**src/rtl/train_track_model.sv**
```systemverilog
// train_track_model: behavioural plant for the two-train shared-track layout.
// Two trains circle independent loops that merge into one shared segment
// (ENTRY_POS..EXIT_POS-1). The switch SW grants one train at a time; a train
// that reaches the approach sensor unrouted stops there and faults. Both
// trains inside the shared segment at once raises a sticky COLLIDE.
// Optional build macro TRAIN_LAP_COUNT_EN adds saturating 8-bit lap counters
// LAPS_A / LAPS_B.

// Per-train movement unit: STOPPED/MOVING/FAULTED state plus loop position.
module train_track_unit #(
  parameter int LOOP_LEN     = 16,
  parameter int POS_W        = 4,
  parameter int APPROACH_POS = 4,
  parameter int START_POS    = 0
) (
  input  logic             i_clk,
  input  logic             i_rst_n,
  input  logic             i_tick,
  input  logic             i_fwd,
  input  logic             i_routed,
  output logic [POS_W-1:0] o_pos,
  output logic             o_fault
`ifdef TRAIN_LAP_COUNT_EN
  ,
  output logic             o_wrap
`endif
);

  typedef enum logic [1:0] {
    ST_STOPPED = 2'd0,
    ST_MOVING  = 2'd1,
    ST_FAULTED = 2'd2
  } state_t;

  localparam logic [POS_W-1:0] LP_LAST     = POS_W'(LOOP_LEN - 1);
  localparam logic [POS_W-1:0] LP_APPROACH = POS_W'(APPROACH_POS);
  localparam logic [POS_W-1:0] LP_START    = POS_W'(START_POS);

  state_t           r_state, w_state_nxt;
  logic [POS_W-1:0] r_pos, w_pos_nxt;
  logic             w_wrap;

  // State and position registers; async reset puts the train on its start.
  always_ff @(posedge i_clk or negedge i_rst_n) begin
    if (!i_rst_n) begin
      r_state <= ST_STOPPED;
      r_pos   <= LP_START;
    end else begin
      r_state <= w_state_nxt;
      r_pos   <= w_pos_nxt;
    end
  end

  // Next state / position: drive selects stop or move every cycle; a moving
  // train advances on a tick unless it is blocked at approach without a route.
  always_comb begin
    w_state_nxt = r_state;
    w_pos_nxt   = r_pos;
    w_wrap      = 1'b0;
    case (r_state)
      ST_STOPPED: begin
        if (i_fwd) w_state_nxt = ST_MOVING;
      end
      ST_MOVING: begin
        w_state_nxt = i_fwd ? ST_MOVING : ST_STOPPED;
        if (i_tick) begin
          if (r_pos == LP_APPROACH && !i_routed) begin
            // Misroute: hold at the approach sensor forever.
            w_state_nxt = ST_FAULTED;
          end else if (r_pos == LP_LAST) begin
            w_pos_nxt = '0;
            w_wrap    = 1'b1;
          end else begin
            w_pos_nxt = r_pos + 1'b1;
          end
        end
      end
      ST_FAULTED: begin
        w_state_nxt = ST_FAULTED;
      end
      default: begin
        w_state_nxt = ST_STOPPED;
      end
    endcase
  end

  assign o_pos   = r_pos;
  assign o_fault = (r_state == ST_FAULTED);
`ifdef TRAIN_LAP_COUNT_EN
  assign o_wrap  = w_wrap;
`endif

endmodule

```
**config.mk**
```make
export PLATFORM = ihp-sg13g2
export DESIGN_NAME = train_track_unit
export DESIGN_NICKNAME = d
export VERILOG_FILES = /design/src/rtl/train_track_model.sv
export SDC_FILE = /design/constraint.sdc
export NUM_CORES = 1
export LEC_CHECK = 0
export BUFFER_PORTS_ARGS = -buffer_cell sg13g2_buf_1
export CAP_MARGIN = 15
export CELL_PAD_IN_SITES_DETAIL_PLACEMENT = 0
export CELL_PAD_IN_SITES_GLOBAL_PLACEMENT = 1
export CORE_AREA = 20 20 83 86
export CTS_CLUSTER_SIZE = 5
export DETAILED_ROUTE_END_ITERATION = 7
export DIE_AREA = 0 0 103 106
export PLACE_DENSITY = 0.36
export SKIP_LAST_GASP = 1
export SYNTH_ARGS = -nofsm -noshare
export SYNTH_HDL_FRONTEND = slang
export SYNTH_SLANG_ARGS = --single-unit
export TNS_END_PERCENT = 5
```
**constraint.sdc**
```tcl
create_clock -name i_clk -period 1.1 [get_ports i_clk]
set_clock_uncertainty 0.15 [all_clocks]
set_input_delay 0.11 -clock i_clk [delete_from_list [all_inputs] [get_ports i_clk]]
set_output_delay 0.11 -clock i_clk [all_outputs]
set_load 0.01 [all_outputs]
```
After elaboration in Yosys (flattened, before gate mapping)
Cells that the tools add are included.
- register bits: 6
- bits of input ports: 5
- output and inout port bits: 5
- logic and storage cells: 19
- $add $sub $neg: 1
- equal/unequal tests: 5
- muxes and demuxes: 6
- bitwise operators: 1
- reductions and logical operators: 4
- operators by type and width (cell ; number):
    $mux 2 ; 3
    $pmux 2 s3 ; 1
    $add 4x1->4 const B ; 1
    $eq 4x3->1 const B ; 1
    $eq 4x4->1 const B ; 1
    $mux 4 ; 1
    $reduce_and 3->1 ; 1
    $eq 2x1->1 const B ; 1
    $eq 2x2->1 const B ; 1
    $logic_not 2->1 ; 1
    $ne 2x2->1 const B ; 1
    $logic_and 1x1->1 ; 1
    $logic_not 1->1 ; 1
    $mux 1 ; 1
    $not 1->1 ; 1

Logic depth before layout (Yosys ltp)
Gate-level depths: netlist of run 1.
- depth in word-level cells: 5
- gate-level depth with buffers: 3
- depth with buffers taken out: 3

Worst setup path before layout of run 1
No wires, ideal clock.
- path type: reg-to-reg
- from: register r_pos[1] (netlist: o_pos[1])
- to: register r_pos[0] (netlist: o_pos[0])
- library setup time: 0.122 ns
- data arrival time: 0.579 ns
- slack: 0.249 ns
- stages on the path, launching flop included: 4
- clock period less this slack: 0.851 ns
- path through: dfrbpq_1 > nor4_1 > and2_1 > o21ai_1
- longest elaborated chain between the ends: 4
- ends and longest elaborated chain (element ; line ; source):
    start: declaration ; 40 ; logic [POS_W-1:0] r_pos, w_pos_nxt;
    start signal: assignment ; 50 ; r_pos <= w_pos_nxt;
    $eq 4x3->1 ; 67 ; if (r_pos == LP_APPROACH && !i_routed) begin
    $logic_and 1x1->1 ; 67 ;
    $not 1->1 (no line) ; -- ;
    $reduce_and 3->1 (no line) ; -- ;
Parallel ways exist; a longest one is shown, timed or not.
A chain may end at the register's enable or synchronous reset.

Final worst setup path of run 1
- from: register r_state[0]
- to: register r_pos[3] (netlist: o_pos[3])
- longest elaborated chain between the ends: 2
- ends and longest elaborated chain (element ; line ; source):
    start: declaration ; 39 ; state_t r_state, w_state_nxt;
    start signal: assignment ; 49 ; r_state <= w_state_nxt;
    $eq 2x1->1 ; 60 ; case (r_state)
    $reduce_and 3->1 (no line) ; -- ;
Every way passes these cells.

==> results of run 1 <==
[kinds of logic (layout without fill, tap and decap cells)]
| group | count (synthesis) | after routing | synth area share [%] |
|---|---|---|---|
| AND/OR/NAND/NOR | 14 | 14 | 26.0 |
| flip-flops | 6 | 6 | 58.5 |
| AO/OA/AOI/OAI | 2 | 2 | 3.61 |
| XOR/XNOR | 3 | 3 | 8.66 |
| buffers and inverters | 3 | 17 | 3.25 |
[per-layer routing]
metal   global-route usage, %  vias to the layer above
Metal5                      0                        -
Metal4                      0                        0
Metal3                   3.29                        0
Metal2                   3.08                       95
Metal1                      -                      124
[power by group]
| part | switching, mW | internal (mW) |
|---|---|---|
| registers | 0.0416 | 0.405 |
| clock network | 0.0496 | 0.0536 |
| logic | 0.0934 | 0.0754 |
| total | 0.184 | 0.534 |
[stage by stage]
stage / power (mW) / setup slack, ns / util, % / std cells
floorplan: 0.544 / 0.249 / - / 28
global placement: 0.634 / 0.131 / 15.2 / 38
detailed placement: 0.626 / 0.158 / 15.2 / 38
CTS: 0.735 / 0.145 / 16.4 / 42
global route: 0.766 / 0.0818 / 16.4 / 42
finish: 0.719 / 0.178 / 16.4 / 42
[layout make-up]
class	instances	area (sq um)	share of cell area (%)
sequential	6	294	47.5
multi-input combinational	19	192	31.1
timing repair buffer	11	88.9	14.4
clock buffer	3	27.2	4.40
inverter	3	16.3	2.64
[registers in the layout, summed over array words and instances, names as in the netlist]
register / cells
r_state: 2
o_pos: 4
[worst paths after layout]
kind | from | to | slack (ns)
worst max-delay path | r_state[0]$_DFFE_PN0P_ | o_pos[3]$_DFFE_PN0P_ | 0.18
worst min-delay path | i_routed | r_state[1]$_DFFE_PN0P_ | 0.05
worst max register to register | r_state[0]$_DFFE_PN0P_ | o_pos[3]$_DFFE_PN0P_ | 0.18
worst min register to register | o_pos[3]$_DFFE_PN0P_ | o_pos[3]$_DFFE_PN0P_ | 0.14
max in group asynchronous | i_rst_n | o_pos[0]$_DFFE_PN0P_ | 0.66
min in group asynchronous | i_rst_n | o_pos[1]$_DFFE_PN0P_ | 0.12
[what timing repair did]
item	4_1_cts	5_1_grt
hold buffers	1	0
hold endpoints to repair	1	0
setup buffers	0	0
[synthesized netlist by cell type, drive strengths merged]
library cell	count
dfrbpq	6
inv	3
nand2	3
nor2	3
and2	2
nand2b	2
xor2	2
a21oi	1
nand3b	1
nand4	1
nor3	1
nor4	1
o21ai	1
xnor2	1
[worst max-delay path: stages (launching register included)]
cell and delay, ns:
dfrbpq_1 0.19, nand3b_1 0.21, nor3_2 0.14, xor2_1 0.11
==> flow_summary_export.csv, run 1 <==
group,metric,value,unit
floorplanning,core,3770,sq um
logic_synthesis,syn-num-nets,33,
final_layout,design_area,619,sq um
logic_synthesis,synth_area_leader_cell,"dfrbpq_1",
sta,drv_fanout,0,
power_and_ir_drop,power_density,1160,nW/um^2
route,postRouteAntennaNets,0,
logic_synthesis,netlist_area,503,sq um
sta,tightest_slew,0.218,ns
final_layout,areaGrowthSynthToFinish,23.1,%
placement,placed_cell_area,575,sq um
sta,relSlewSlack,91.3,%
final_layout,drive_above_1_share,9.52,%
clocking,ctsResizeCount,0,
global_routing,grt_antenna_before_repair,0,
power_and_ir_drop,leakage,198,nW
critical_path,cp.required,0.98,ns
sta,hold_viol_final,0,
sta,period_share,83.8,%
route,top_layer,"Metal3",
clocking,h-tree-depth,1,
floorplanning,num_rows,16,
global_routing,grt_start_max_net_pins,7,
hold_path,whs_path_depth,4,
power_and_ir_drop,irDropWorstVdd,0.00339,V
logic_synthesis,synth_cell_types,14,
critical_path,critPathArrivalTime,0.80,ns
status,outcome,"completed",
floorplanning,die_area,10900,sq um
placement,globalplace.congestion,0.485,
global_routing,grt_pass1_vias,245,
global_routing,gr-usage-all-layers,1.61,%
sta,whs,0.0476,ns
route,totalWireLength,1050,microns
floorplanning,initial_utilization,13.3,%
route,dr.pass1.iters,2,
sta,slew_violations,0,
clocking,clockRootBuffer,"buf_2",
hold_path,hold_class,"in2reg",
sta,fin_tns_setup,0,ns
sta,max_freq,1080,MHz
clocking,clock_latency,0.14,ns
final_layout,final_common_cell,"buf_1",
sta,period_needed,0.922,ns
critical_path,startpoint_type,"register",
logic_synthesis,synth_seq_area_share,58.5,%
floorplanning,io_pins,10,
route,metal2_length,474,microns
placement,port_buffers,9,
route,drc,0,
clocking,clk_pin_slew,0.04,ns
job,maxCapViolations,0,
critical_path,reg2regPathDepth,3,
route,vias,219,
logic_synthesis,yosys-top-cells-area,"dfrbpq_1 (58%), xor2_1 (5.8%), nand2_1 (4.3%)",
route,drtIter0Drc,7,
logic_synthesis,yosys_warnings,1,
floorplanning,taps,0,
placement,dp_hpwl,863,microns
final_layout,fill_cells,281,
sta,rsz0062_at_grt,"false",
logic_synthesis,ys_seq_elements,6,
logic_synthesis,synth_top_area_share,58.5,%
sta,setup_viol,0,
global_routing,grt.overflow.total,0,
route,wl_per_cell,25.0,microns
critical_path,cp-end-kind,"register",
floorplanning,die_h,106,microns
clocking,cts_tree,"done",
clocking,clock_path_buffers,2,
critical_path,crit_type,"reg2reg",
clocking,cts_sinks,6,
clocking,cts_buffers,3,
critical_path,critPathMaxFanout,5,
global_routing,grt_pass1_wl,1620,microns
route,vias_per_cell,5.21,
logic_synthesis,synthCells,28,
final_layout,finish.net_count,49,
route,dr_wl_metal3,576,microns
logic_synthesis,syn_area_per_cell,17.9,sq um
final_layout,n_antenna_cell,0,
floorplanning,die_width,103,microns
route,metal4_length,0,microns
final_layout,final_cell_mix,"buf_1 (10), dfrbpq_1 (6)",
No activity file was read; power rests on OpenSTA's default activity.
==> inputs of run 2 (changes only) <==
--- a/config.mk
+++ b/config.mk
@@ -13,7 +13,7 @@
 export CTS_CLUSTER_SIZE = 5
 export DETAILED_ROUTE_END_ITERATION = 7
 export DIE_AREA = 0 0 103 106
-export PLACE_DENSITY = 0.36
+export PLACE_DENSITY = 0.37
 export SKIP_LAST_GASP = 1
 export SYNTH_ARGS = -nofsm -noshare
 export SYNTH_HDL_FRONTEND = slang
==> constraint.sdc (replaced) <==
create_clock -name i_clk -period 0.8 [get_ports i_clk]
set_clock_uncertainty 0.15 [all_clocks]
set_input_delay 0.08 -clock i_clk [delete_from_list [all_inputs] [get_ports i_clk]]
set_output_delay 0.08 -clock i_clk [all_outputs]
set_load 0.01 [all_outputs]
==> run 2 against run 1 <==
Compared with the run above:
- the run now ends with negative setup slack unresolved
- flip-flop and latch count is the same
- setup slack lost 0.22 ns
- critical path depth grew 1
- global-route usage is essentially flat
- wire length shrank 5.2%
- clock-buffer cell count is the same
- register-to-register slack lost 0.22 ns
- critical endpoint unchanged
==> flow_summary_export.csv, run 2 (same netlist as run 1, synthesis figures left out) <==
group,metric,value,unit
placement,port_buffers,9,
floorplanning,die_area,10900,sq um
clocking,cts_tree,"done",
final_layout,n_antenna_cell,0,
floorplanning,die_width,103,microns
sta,period_needed,0.844,ns
critical_path,crit_start,"r_state[1]$_DFFE_PN0P_",
global_routing,grt_start_max_net_pins,7,
final_layout,finish.net_count,56,
sta,period_share,106,%
sta,max_freq,1180,MHz
final_layout,fill_cells,283,
final_layout,final_common_cell,"buf_1",
hold_path,holdCritStartpoint,"i_routed",
route,metal2_length,367,microns
critical_path,startpoint_type,"register",
critical_path,cp-end-kind,"register",
clocking,clock_latency,0.14,ns
global_routing,grt_pass1_wl,1720,microns
sta,layout_setup_ws,-0.0440,ns
route,vias,242,
sta,drv_fanout,0,
floorplanning,initial_utilization,13.3,%
power_and_ir_drop,leakage,193,nW
route,vias_per_cell,4.94,
floorplanning,core,3770,sq um
route,postRouteAntennaNets,0,
clocking,cts_buffers,3,
final_layout,design_area,693,sq um
job,maxCapViolations,0,
sta,rsz0062_at_grt,"true",
global_routing,metal4_usage,0,%
route,drtIter0Drc,11,
final_layout,largest_reg_flops,4,
clocking,clk_pin_slew,0.04,ns
critical_path,r2r_start,"r_state[1]$_DFFE_PN0P_",
global_routing,busiest_layer,"Metal3",
route,drc,0,
clocking,clock_path_buffers,2,
status,violations,"negative setup slack",
sta,setup_viol,7,
critical_path,critPathMaxFanout,5,
final_layout,areaGrowthSynthToFinish,37.9,%
clocking,cts_sinks,6,
hold_path,hold_class,"in2reg",
sta,relSlewSlack,93.1,%
global_routing,grt_antenna_before_repair,0,
placement,dp_hpwl,858,microns
route,totalWireLength,995,microns
clocking,h-tree-depth,1,
power_and_ir_drop,power_density,1480,nW/um^2
critical_path,cp.required,0.67,ns
power_and_ir_drop,p_total,1.03,mW
route,dr.pass1.iters,2,
route,wl_per_cell,20.3,microns
critical_path,crit_type,"reg2reg",
sta,tightest_slew,0.173,ns
global_routing,grt_pass1_vias,280,
floorplanning,die_h,106,microns
final_layout,drive_above_1_share,16.3,%
power_and_ir_drop,irDropWorstVdd,0.00464,V
global_routing,grt_use_metal3,3.29,%
floorplanning,num_rows,16,
placement,globalplace.congestion,0.503,
status,outcome,"complete, but fails checks",
global_routing,grt.overflow.total,0,
final_layout,final_cell_mix,"buf_1 (15), dfrbpq_1 (6), buf_2 (4), inv_1 (3), nand2_1 (3)",
route,dr_wl_metal3,625,microns
clocking,clockRootBuffer,"buf_2",
clocking,post-cts-setup-buffers,0,
sta,slew_violations,0,
floorplanning,io_pins,10,
sta,hold_viol_final,0,
critical_path,critPathArrivalTime,0.71,ns
floorplanning,taps,0,
placement,placed_cell_area,644,sq um
global_routing,gr-usage-metal2,2.99,%
route,metal4_length,3,microns
global_routing,gr-usage-all-layers,1.59,%
==> run 2: cell types whose count changed in the layout (fill, tap and decap cells not counted), sizes merged <==
cell,previous run,this run
buf,13,20
==> run 2: worst paths after layout <==
kind                       depth (start not counted)                     end  slack (ns)
max in group asynchronous                          1    o_pos[3]$_DFFE_PN0P_        0.39
min in group asynchronous                          1    o_pos[2]$_DFFE_PN0P_        0.09
hold reg to reg                                    2  r_state[1]$_DFFE_PN0P_        0.18
setup reg to reg                                   4    o_pos[3]$_DFFE_PN0P_       -0.04
setup / recovery                                   4    o_pos[3]$_DFFE_PN0P_       -0.04
hold / removal                                     4  r_state[1]$_DFFE_PN0P_        0.02
==> run 2: through the flow <==
stage | utilization, % | cells | hold WS (ns) | TNS [ns] | worst slack (ns)
4_1_cts | 18.4 | 49 | 0.0150 | -0.252 | -0.0540
2_1_floorplan | - | 28 | 0.0156 | -0.0691 | -0.0158
5_1_grt | 18.4 | 49 | 0.0343 | -0.646 | -0.100
6_report | 18.4 | 49 | 0.0202 | -0.165 | -0.0440
3_3_place_gp | 17.1 | 45 | 0.0953 | -0.280 | -0.0656
3_5_place_dp | 17.1 | 45 | 0.0911 | -0.115 | -0.0329
==> run 2: repair_timing <==
action | in CTS | in global routing
hold endpoints to repair | 1 | 0
resized for setup | 2 | 0
setup endpoints to repair | 7 | 10
hold buffers | 1 | 0
pin swaps | 0 | 0
==> run 2: final cells by class <==
type	count	area, sq um	area share (%)
Inverter	3	16.3	2.36
Clock buffer	3	27.2	3.93
Timing Repair Buffer	18	149	21.5
Sequential cell	6	294	42.4
Multi-Input combinational cell	19	207	29.8
==> run 2: per-layer routing <==
metal   part of all wire [%]  vias to the layer above
Metal1                     -                      140
Metal2                    37                      100
Metal3                    63                        2
Metal4                  0.30                        0
Metal5                     0                        -
==> run 2: report_power, final <==
| part | total, mW | internal, mW | switching (mW) |
|---|---|---|---|
| Clock | 0.135 | 0.0734 | 0.0610 |
| Sequential | 0.608 | 0.558 | 0.0506 |
| Combinational | 0.285 | 0.134 | 0.151 |
| Total | 1.03 | 0.765 | 0.262 |
==> run 2: critical path, stage by stage, from the launching register on <==
cell	delay, ns
dfrbpq_1	0.17
nand3b_1	0.11
buf_4	0.10
nor3_2	0.08
xor2_1	0.11
==> inputs of run 3 (changes only) <==
--- a/config.mk
+++ b/config.mk
@@ -13,6 +13,8 @@
 export CTS_CLUSTER_SIZE = 5
 export DETAILED_ROUTE_END_ITERATION = 7
 export DIE_AREA = 0 0 103 106
+export GPL_ROUTABILITY_DRIVEN = 0
+export GPL_TIMING_DRIVEN = 0
 export PLACE_DENSITY = 0.37
 export SKIP_LAST_GASP = 1
 export SYNTH_ARGS = -nofsm -noshare
==> run 3 against run 2 <==
Compared with the run above:
- the run still ends with negative setup slack unresolved
- critical path depth is the same
- wire length grew 9.1%
- sequential power grew 3.8%
- global-route usage grew 0.11 points
- worst hold slack gained 0.010 ns
- register-to-register slack is essentially flat
- clock-buffer cell count is the same
- setup slack lost 0.0013 ns
- utilization shrank 0.77 points
- first-iteration DRC count shrank 45%
==> flow_summary_export.csv, run 3 (same netlist as run 1, synthesis figures left out) <==
group,metric,value,unit
placement,port_buffers,9,
placement,dp_hpwl,810,microns
power_and_ir_drop,power_density,1550,nW/um^2
hold_path,hold_class,"in2reg",
floorplanning,num_rows,16,
final_layout,areaGrowthSynthToFinish,32.1,%
route,drc,0,
route,drtIter0Drc,6,
critical_path,critPathArrivalTime,0.72,ns
critical_path,critPathMaxFanout,5,
route,vias_per_cell,5.44,
placement,dp_slack,-0.127,ns
critical_path,slowest_stage,"dfrbpq_1",
route,dr.pass1.iters,2,
floorplanning,initial_utilization,13.3,%
final_layout,largest_reg_flops,4,
final_layout,fill_cells,290,
status,violations,"negative setup slack",
critical_path,crit_type,"reg2reg",
final_layout,drive_above_1_share,17.8,%
sta,rsz0062_at_grt,"true",
clocking,clockRootBuffer,"buf_2",
sta,relSlewSlack,92.5,%
critical_path,path_cells,"nand3b_1 -> buf_4 -> nor3_2 -> xor2_1",
floorplanning,io_pins,10,
sta,max_freq,1180,MHz
sta,period_needed,0.845,ns
clocking,clock_latency,0.14,ns
status,outcome,"complete, but fails checks",
hold_path,holdCritStartpoint,"i_routed",
clocking,cts_buffers,3,
clocking,h-tree-depth,1,
floorplanning,die_h,106,microns
final_layout,final_core_util,17.6,%
floorplanning,die_width,103,microns
route,postRouteAntennaNets,0,
power_and_ir_drop,irDropWorstVdd,0.00553,V
job,maxCapViolations,0,
global_routing,grt_start_max_net_pins,7,
power_and_ir_drop,leakage,193,nW
clocking,clock_path_buffers,2,
clocking,clk_pin_slew,0.04,ns
sta,layout_setup_ws,-0.0454,ns
final_layout,final_cell_mix,"buf_1 (12), dfrbpq_1 (5), inv_1 (3), nand2_1 (3), buf_2 (3)",
critical_path,cp-end-kind,"register",
critical_path,crit_start,"r_state[1]$_DFFE_PN0P_",
sta,period_share,106,%
critical_path,cp.required,0.67,ns
sta,tightest_slew,0.188,ns
route,vias,245,
global_routing,grt_pass1_vias,298,
critical_path,cpPeakStageDelay,0.18,ns
clocking,cts_sinks,6,
global_routing,grt.overflow.total,0,
sta,drv_fanout,0,
final_layout,finish.net_count,52,
sta,setup_viol,7,
sta,hold_viol_final,0,
placement,placed_cells,37,
clocking,cts_tree,"done",
final_layout,fin_cells,45,
floorplanning,taps,0,
floorplanning,die_area,10900,sq um
final_layout,n_antenna_cell,0,
floorplanning,core,3770,sq um
critical_path,r2r_start,"r_state[1]$_DFFE_PN0P_",
critical_path,startpoint_type,"register",
route,wl_per_cell,24.1,microns
global_routing,grt_pass1_wl,1740,microns
global_routing,grt_antenna_before_repair,0,
sta,slew_violations,0,
final_layout,final_common_cell,"buf_1",
global_routing,gr-usage-all-layers,1.70,%
route,totalWireLength,1090,microns
-- run 3: changes by cell type in the layout (fill, tap and decap cells not counted), sizes merged --
cell and delta:
buf -4
-- run 3: through the flow --
step                TNS, ns  hold WS (ns)  total power, mW  instance area (sq um)
floorplan           -0.0691        0.0156            0.759                    513
global placement     -0.624        0.0948            0.866                    579
detailed placement   -0.606        0.0854            0.860                    579
CTS                  -0.245        0.0228             1.04                    660
global route         -0.687        0.0411             1.10                    664
finish               -0.200        0.0305             1.03                    664
-- run 3: report_power, final --
part | switching (mW) | total (mW) | internal (mW)
Sequential | 0.0691 | 0.631 | 0.562
Clock | 0.0683 | 0.142 | 0.0736
Combinational | 0.139 | 0.256 | 0.117
-- run 3: worst paths after layout --
| kind | to | slack [ns] | cells past startpoint |
|---|---|---|---|
| setup / recovery | o_pos[3]$_DFFE_PN0P_ | -0.05 | 4 |
| hold / removal | r_state[1]$_DFFE_PN0P_ | 0.03 | 4 |
| setup reg to reg | o_pos[3]$_DFFE_PN0P_ | -0.05 | 4 |
| hold reg to reg | o_pos[3]$_DFFE_PN0P_ | 0.16 | 1 |
| max in group asynchronous | r_state[1]$_DFFE_PN0P_ | 0.37 | 1 |
| min in group asynchronous | o_pos[1]$_DFFE_PN0P_ | 0.10 | 1 |
-- run 3: final cells by class --
type,instances,area (sq um),area share [%]
clock buffers,3,27.2,4.10
flip-flops and latches,6,296,44.5
repair buffers,14,118,17.8
inverters,3,16.3,2.46
multi-input cells,19,207,31.1
-- run 3: worst max-delay path: cells and delay by family (launching register included) --
kind | cells | cell delay [ns]
buf+inv | 1 | 0.10
flops | 1 | 0.18
simple gates | 2 | 0.19
xor+xnor | 1 | 0.11
-- run 3: timing repair --
| action | 4_1_cts | 5_1_grt |
|---|---|---|
| pin swaps | 5 | 1 |
| setup buffers | 4 | 0 |
| resized for setup | 1 | 1 |
| setup endpoints to repair | 7 | 8 |
| endpoints found under the hold margin | 1 | 0 |
| hold buffers | 1 | 0 |
-- run 3: metal layers --
metal / wire length (microns) / track usage, % / vias up
Metal1: - / - / 129
Metal2: 402 / 2.71 / 116
Metal3: 684 / 3.85 / 0
Metal4: 0 / 0 / 0
Metal5: 0 / 0 / -
